File: src/rtl/mdu.sv
// Multiply/divide unit owning the architectural HI/LO pair: multi-cycle MULT/MULTU,
// 32-cycle radix-2 restoring DIV/DIVU, and single-cycle MTHI/MTLO writes.
module mdu #(
    parameter int unsigned MULT_LAT = 5
) (
    input  logic        clk,
    input  logic        reset,
    input  logic        Start,
    input  logic [2:0]  MDOp,
    input  logic [31:0] A,
    input  logic [31:0] B,
    output logic [31:0] HI,
    output logic [31:0] LO,
    output logic        Busy
);

    typedef enum logic [1:0] {
        IDLE,
        MUL,
        DIV
    } state_t;

    typedef enum logic [2:0] {
        OP_MULT  = 3'd0,
        OP_MULTU = 3'd1,
        OP_DIV   = 3'd2,
        OP_DIVU  = 3'd3,
        OP_MTHI  = 3'd4,
        OP_MTLO  = 3'd5
    } mdop_t;

    state_t      state, state_nxt;
    logic [4:0]  cnt, cnt_nxt;
    logic [31:0] op_a, op_a_nxt;
    logic [31:0] op_b, op_b_nxt;
    logic        op_signed, op_signed_nxt;
    logic [31:0] rem, rem_nxt;
    logic [31:0] quo, quo_nxt;
    logic [31:0] hi_nxt, lo_nxt;
    logic        busy_nxt;

    // Low 64 bits of the extended operands' product equal the 32x32 result
    // for both signed and unsigned interpretation.
    logic [63:0] ext_a, ext_b, product;
    assign ext_a   = {{32{op_signed & op_a[31]}}, op_a};
    assign ext_b   = {{32{op_signed & op_b[31]}}, op_b};
    assign product = ext_a * ext_b;

    // Restoring divide step on magnitudes; quo doubles as the dividend shifter.
    logic [31:0] div_mag;
    logic [32:0] shifted, trial;
    logic        fits;
    logic [31:0] step_rem, step_quo;
    logic        neg_q, neg_r;
    logic [31:0] q_fix, r_fix;

    assign div_mag  = (op_signed && op_b[31]) ? (~op_b + 32'd1) : op_b;
    assign shifted  = {rem, quo[31]};
    assign trial    = shifted - {1'b0, div_mag};
    assign fits     = (shifted >= {1'b0, div_mag});
    assign step_rem = fits ? trial[31:0] : shifted[31:0];
    assign step_quo = {quo[30:0], fits};
    assign neg_q    = op_signed & (op_a[31] ^ op_b[31]);
    assign neg_r    = op_signed & op_a[31];
    assign q_fix    = neg_q ? (~step_quo + 32'd1) : step_quo;
    assign r_fix    = neg_r ? (~step_rem + 32'd1) : step_rem;

    always_ff @(posedge clk or posedge reset) begin
        if (reset) begin
            state     <= IDLE;
            cnt       <= '0;
            op_a      <= '0;
            op_b      <= '0;
            op_signed <= 1'b0;
            rem       <= '0;
            quo       <= '0;
            HI        <= '0;
            LO        <= '0;
            Busy      <= 1'b0;
        end else begin
            state     <= state_nxt;
            cnt       <= cnt_nxt;
            op_a      <= op_a_nxt;
            op_b      <= op_b_nxt;
            op_signed <= op_signed_nxt;
            rem       <= rem_nxt;
            quo       <= quo_nxt;
            HI        <= hi_nxt;
            LO        <= lo_nxt;
            Busy      <= busy_nxt;
        end
    end

    always_comb begin
        state_nxt     = state;
        cnt_nxt       = cnt;
        op_a_nxt      = op_a;
        op_b_nxt      = op_b;
        op_signed_nxt = op_signed;
        rem_nxt       = rem;
        quo_nxt       = quo;
        hi_nxt        = HI;
        lo_nxt        = LO;
        busy_nxt      = Busy;

        case (state)
            IDLE: begin
                if (Start) begin
                    case (MDOp)
                        OP_MULT, OP_MULTU: begin
                            state_nxt     = MUL;
                            busy_nxt      = 1'b1;
                            cnt_nxt       = 5'(MULT_LAT - 1);
                            op_a_nxt      = A;
                            op_b_nxt      = B;
                            op_signed_nxt = (MDOp == OP_MULT);
                        end
                        OP_DIV, OP_DIVU: begin
                            state_nxt     = DIV;
                            busy_nxt      = 1'b1;
                            cnt_nxt       = 5'd31;
                            op_a_nxt      = A;
                            op_b_nxt      = B;
                            op_signed_nxt = (MDOp == OP_DIV);
                            rem_nxt       = '0;
                            quo_nxt       = ((MDOp == OP_DIV) && A[31]) ? (~A + 32'd1) : A;
                        end
                        OP_MTHI: hi_nxt = A;
                        OP_MTLO: lo_nxt = A;
                        default: ;
                    endcase
                end
            end

            MUL: begin
                if (cnt == '0) begin
                    {hi_nxt, lo_nxt} = product;
                    state_nxt        = IDLE;
                    busy_nxt         = 1'b0;
                end else begin
                    cnt_nxt = cnt - 5'd1;
                end
            end

            DIV: begin
                rem_nxt = step_rem;
                quo_nxt = step_quo;
                if (cnt == '0) begin
                    // The last quotient bit is folded straight into HI/LO here.
                    if (op_b == '0) begin
                        lo_nxt = '1;
                        hi_nxt = op_a;
                    end else begin
                        lo_nxt = q_fix;
                        hi_nxt = r_fix;
                    end
                    state_nxt = IDLE;
                    busy_nxt  = 1'b0;
                end else begin
                    cnt_nxt = cnt - 5'd1;
                end
            end

            default: begin
                state_nxt = IDLE;
                busy_nxt  = 1'b0;
            end
        endcase
    end

endmodule

File: config.mk
export PLATFORM = asap7
export DESIGN_NAME = mdu
export DESIGN_NICKNAME = d
export VERILOG_FILES = /design/src/rtl/mdu.sv
export SDC_FILE = /design/constraint.sdc
export NUM_CORES = 2
export LEC_CHECK = 0
export BUFFER_PORTS_ARGS = -buffer_cell BUFx2_ASAP7_75t_R
export CORE_MARGIN = 1
export CORE_UTILIZATION = 47
export CORNER = TC
export CTS_CLUSTER_DIAMETER = 20
export DETAILED_ROUTE_END_ITERATION = 10
export GPL_TIMING_DRIVEN = 0
export PLACE_DENSITY = 0.65
export SYNTH_ARGS = -nofsm -noshare
export SYNTH_HDL_FRONTEND = slang
export SYNTH_SLANG_ARGS = --single-unit
File: constraint.sdc
# times in ps, capacitances in fF
create_clock -name clk -period 2780 [get_ports clk]
set_clock_uncertainty 5 [all_clocks]
set_input_delay 139 -clock clk [delete_from_list [all_inputs] [get_ports clk]]
set_output_delay 139 -clock clk [all_outputs]
set_load 1 [all_outputs]
* Word-level counts from Yosys, hierarchy flattened
Index checks and enable logic that the tools add are counted.
** Storage, ports and cells
- Flip-flop bits (word level) :: 201
- Bits in latches :: 0
- RAM bits :: 0
- Bits in read-only memories :: 0
- Input port bits :: 70
- Output and inout bits :: 65
- Logic and storage cells :: 101
- Memories kept :: 0
** Operators by class
- Add/sub/neg operators :: 6
- Multipliers :: 1
- Div/mod/pow operators :: 0
- $lt $le $gt $ge :: 1
- Eq/ne operators :: 17
- Shift-type cells :: 0
- Multiplexer cells :: 36
- Bitwise operators :: 8
- Reductions and logical operators :: 22
** Operator list (count)
- 32-bit 2-to-1 mux :: 19
- 32-bit case mux with 3 select lines :: 2
- 32-bit by 1-bit adder with 32-bit output, second input constant :: 4
- 32-bit NOT :: 4
- 32-bit case mux with 2 select lines :: 2
- 33-bit by 33-bit multiplier with 64-bit output :: 1
- 33-bit by 32-bit >= comparator with 1-bit output :: 1
- 32-bit zero test :: 1
- 32-bit subtractor :: 1
- 5-bit case mux with 2 select lines :: 2
- 3-bit AND reduction :: 5
- 5-bit 2-to-1 mux :: 2
- 2-bit != test, second input constant :: 5
- 5-bit AND reduction :: 2
- 2-bit by 1-bit != test with 1-bit output, second input constant :: 4
- 2-bit case mux with 2 select lines :: 2
- 3-bit by 2-bit == test with 1-bit output, second input constant :: 2
- 3-bit == test, second input constant :: 2
- 2-bit nonzero test :: 3
- 2-bit OR reduction :: 3
- 5-bit zero test :: 1
- 5-bit by 1-bit subtractor with 5-bit output, second input constant :: 1
- 2-bit 2-to-1 mux :: 2
- 1-bit case mux with 2 select lines :: 2
- 13 further kinds :: 18

* Depth between registers and ports, before layout
- Depth in word-level cells :: 11
- Mapped depth :: 47
- Mapped depth without buffers :: 44

* Worst setup path before layout
OpenSTA, ideal clock, no wires.
- Kind :: flip-flop to flip-flop
- Start point :: register op_a[2]
- End point :: register HI[30]
- Setup time :: 8.5 ps
- Arrival time :: 1536.2 ps
- Data required time :: 2766.5 ps
- Setup slack :: 1230.3 ps
- Stages on the path, launching flop included :: 44
- Buffers on the path :: 3
- Clock period less this slack :: 1549.7 ps
- Cells stage by stage :: DFFASRHQNx1 -> BUFx2 -> BUFx2 -> BUFx2 -> NOR2x1 -> FAx1 -> FAx1 -> FAx1 -> OR3x1 -> AND2x2 -> XOR2x2 -> FAx1 -> INVx1 -> FAx1 -> OR2x2 -> OA211x2 -> OR2x2 -> INVx1 -> [... 8 more ...] -> AOI21x1 -> OA21x2 -> OA21x2 -> OA21x2 -> OA21x2 -> OA21x2 -> OA21x2 -> OA21x2 -> OA21x2 -> OA21x2 -> OA21x2 -> OR3x1 -> OA211x2 -> OR4x1 -> OA211x2 -> XOR2x2 -> AO222x2 -> AO21x1
** On the way
- Longest elaborated chain between the ends :: 3
** Ends and longest elaborated chain
- from (decl) :: RTL line 34 : logic [31:0] op_a, op_a_nxt;
- from (signal assigned) :: RTL line 83 : op_a <= op_a_nxt;
- 33-bit by 33-bit multiplier with 64-bit output :: RTL line 47 : assign product = ext_a * ext_b;
- 32-bit 2-to-1 mux :: RTL line 136 : if (cnt == '0) begin
- 32-bit case mux with 3 select lines :: RTL line 106 : case (state)
- to (signal assigned) :: RTL line 88 : HI <= hi_nxt;
- to (decl) :: RTL line 12 : output logic [31:0] HI,
Every way passes these cells. The select of a mux whose other input is x is not followed.
A chain may end at the register's enable or synchronous reset.

* Worst setup path in the final report
- Start point :: register op_a[0]
- End point :: register HI[30]
Same word-level chain as after synthesis.

==> impl_metrics.toml <==
[timing]
fmax_mhz = 567.7
relSlewSlack = 0.3754
tns_ps = 0
rsz0062_at_grt = "no"
finalHoldViolCount = 0
setup_viol = 0
finalCriticalPeriod_ps = 1762
finalCritPeriodShare = 0.6336
max_slew.worst_pin.slew_ps = 199.9
timing.final.max_slew_violations = 0

[finish]
area_delta_synth_final_pct = 4.719
multi_input_area_um2 = 582.5
fin_area_um2 = 812.7
final_layout_size_suffix_gt1_frac = 0.2790
final_common_cell = "INVx1"
layout_common_cells = "1,982 x INVx1, 1,047 x NOR2x1, 1,031 x FAx1, 528 x BUFx2, 347 x XNOR2x2"
insertedDiodeCount = 0
regArea_um2 = 76.20
num-fill-cells = 9107
nNetsFinal = 8509

[setup_path]
reg2reg_setup_slack_ps = 1018
endpoint_kind = "flop"
crit_top_cell = "OA21x2"
cp_slowest_stage_delay_ps = 82
crit_path_max_fanout = 10
path_class = "flop to flop"
arrival_ps = 1823
crit_family = "compound AO/OA/AOI/OAI gates"
startpoint_type = "flop"
required_ps = 2842
path_buf_inv = 7
slowest_stage = "FAx1"

[clock_network]
cts_tree = "built"
clk_pin_slew_ps = 18
postCtsHoldBufs = 0
clk_latency_ps = 88
root_buffer = "BUFx8"
htree_levels = 1
cts_resized = 0
cts_buffers = 14
postCtsSetupBuffers = 0
clockBufferDepth = 3
cts.sinks = 201

[synthesis]
synth_cells = 7054
synth_cell_types = 50
synth_top_area_cell = "FAx1"
synthArstFlopShare = 1.000
synth_area_um2 = 776.1
netlist.area_leader.share = 0.2712
syn_avg_cell_area_um2 = 0.1100
synth_ff_type = "DFFASRHQNx1"
ys_top_cells_by_area = "FAx1 27%, NOR2x1 12%, INVx1 11%"
ys_ff_latch = 201
yosys_warnings = 1
synth_seq_area_share = 0.09817

[detailed_routing]
vias = 59520
detail-route-antenna-nets = 0
drc = 0
drt_iter0_drc = 1428
vias_per_cell = 7.638
wl_per_cell_um = 3.121
firstDrtPassIters = 5
finalWirelength_um = 24320

[place]
placed_area_um2 = 807.3
place_congestion = 0.6756
dp_hpwl_um = 20400
port_buffers = 134

[floorplan]
io_pins = 135
die_w_um = 42.64
initial_core_util = 0.4719
coreArea_mm2 = 0.001645
die_height_um = 42.64
rows = 150
die_area_mm2 = 0.001818

[global_route]
grt_pass1_vias = 54280
track_usage = 0.1601
grt_pass1_wl_um = 34670
grt_overflow = 0
grt_max_degree = 58
globalRoutem3Util = 0.3349
busiest_layer = "M2"
use_m2 = 0.3400
grtUsagem4 = 0.07604

[min_path]
hp-class = "flop to flop"

[flow_run]
drv_cap = 0

[status]
outcome = "complete, no violations"
## cells by family after synthesis
logic type,after synthesis,share of synthesized area
adders and majority gates,1165,0.2938
xor gates and xnor gates,593,0.1226
other,1,0.00005636
DFF,201,0.09817
and+or+nand+nor,1956,0.2246
buffers and inverters,2395,0.1512
AOI/OAI and AO/OA,743,0.1095
## cells in the mapped netlist (all sizes together), types with 24 or more instances
| master | n |
|---|---|
| AND2 | 150 |
| AND3 | 76 |
| AO21 | 181 |
| AO221 | 42 |
| AO32 | 24 |
| AOI21 | 36 |
| BUF | 410 |
| DFFASRHQN | 201 |
| FA | 1031 |
| INV | 1985 |
| MAJ | 134 |
| NAND2 | 216 |
| NOR2 | 1048 |
| OA21 | 223 |
| OA211 | 79 |
| OA22 | 32 |
| OAI21 | 33 |
| OR2 | 245 |
| OR3 | 137 |
| OR4 | 31 |
| XNOR2 | 352 |
| XOR2 | 241 |
## registers in the layout, indices dropped and copies added, names as in the netlist
signal and flops:
cnt 5, op_a 32, HI 32, rem 32, state 2, Busy 1
LO 32, quo 32, op_signed 1, op_b 32
## per-stage QoR
stage / utilization / std cells / setup WS, ps / hold WS (ps)
2_1_floorplan: - / 7254 / 1230 / 49.15
3_3_place_gp: 0.4898 / 7764 / 1057 / 53.30
3_5_place_dp: 0.4909 / 7768 / 1048 / 52.54
4_1_cts: 0.4942 / 7792 / 1043 / 53.11
5_1_grt: 0.4942 / 7792 / 977.9 / 53.60
6_report: 0.4942 / 7792 / 1018 / 52.77
## final timing paths
| path | end | start | cells past startpoint |
|---|---|---|---|
| hold reg to reg | LO[0] | LO[0] | 1 |
| setup reg to reg | HI[30] | op_a[0] | 46 |
| setup / recovery | HI[30] | op_a[0] | 46 |
| hold / removal | LO[0] | LO[0] | 1 |
| max in group asynchronous | op_a[19] | reset | 4 |
| min in group asynchronous | quo[2] | reset | 2 |
## layer usage
metal  wire (um)  vias up
M2          6965    34600
M7             0        -
M3         12040     5466
M5           806       23
M4          4471      561
M6            35        0
M1             -    18870
## cell type report
class,instances,area share
tap,376,0.01349
sequential,201,0.09375
inverter,1985,0.1069
multi-input combinational,4457,0.7167
tie,201,0.01082
timing repair buffer,138,0.01403
clock buffer,17,0.005884
buffer,410,0.03756
clock inverter,7,0.0008431
Power is left out: the tool's default activity adds up to more than one toggle a clock period on the data nets, which glitch-free logic cannot reach.
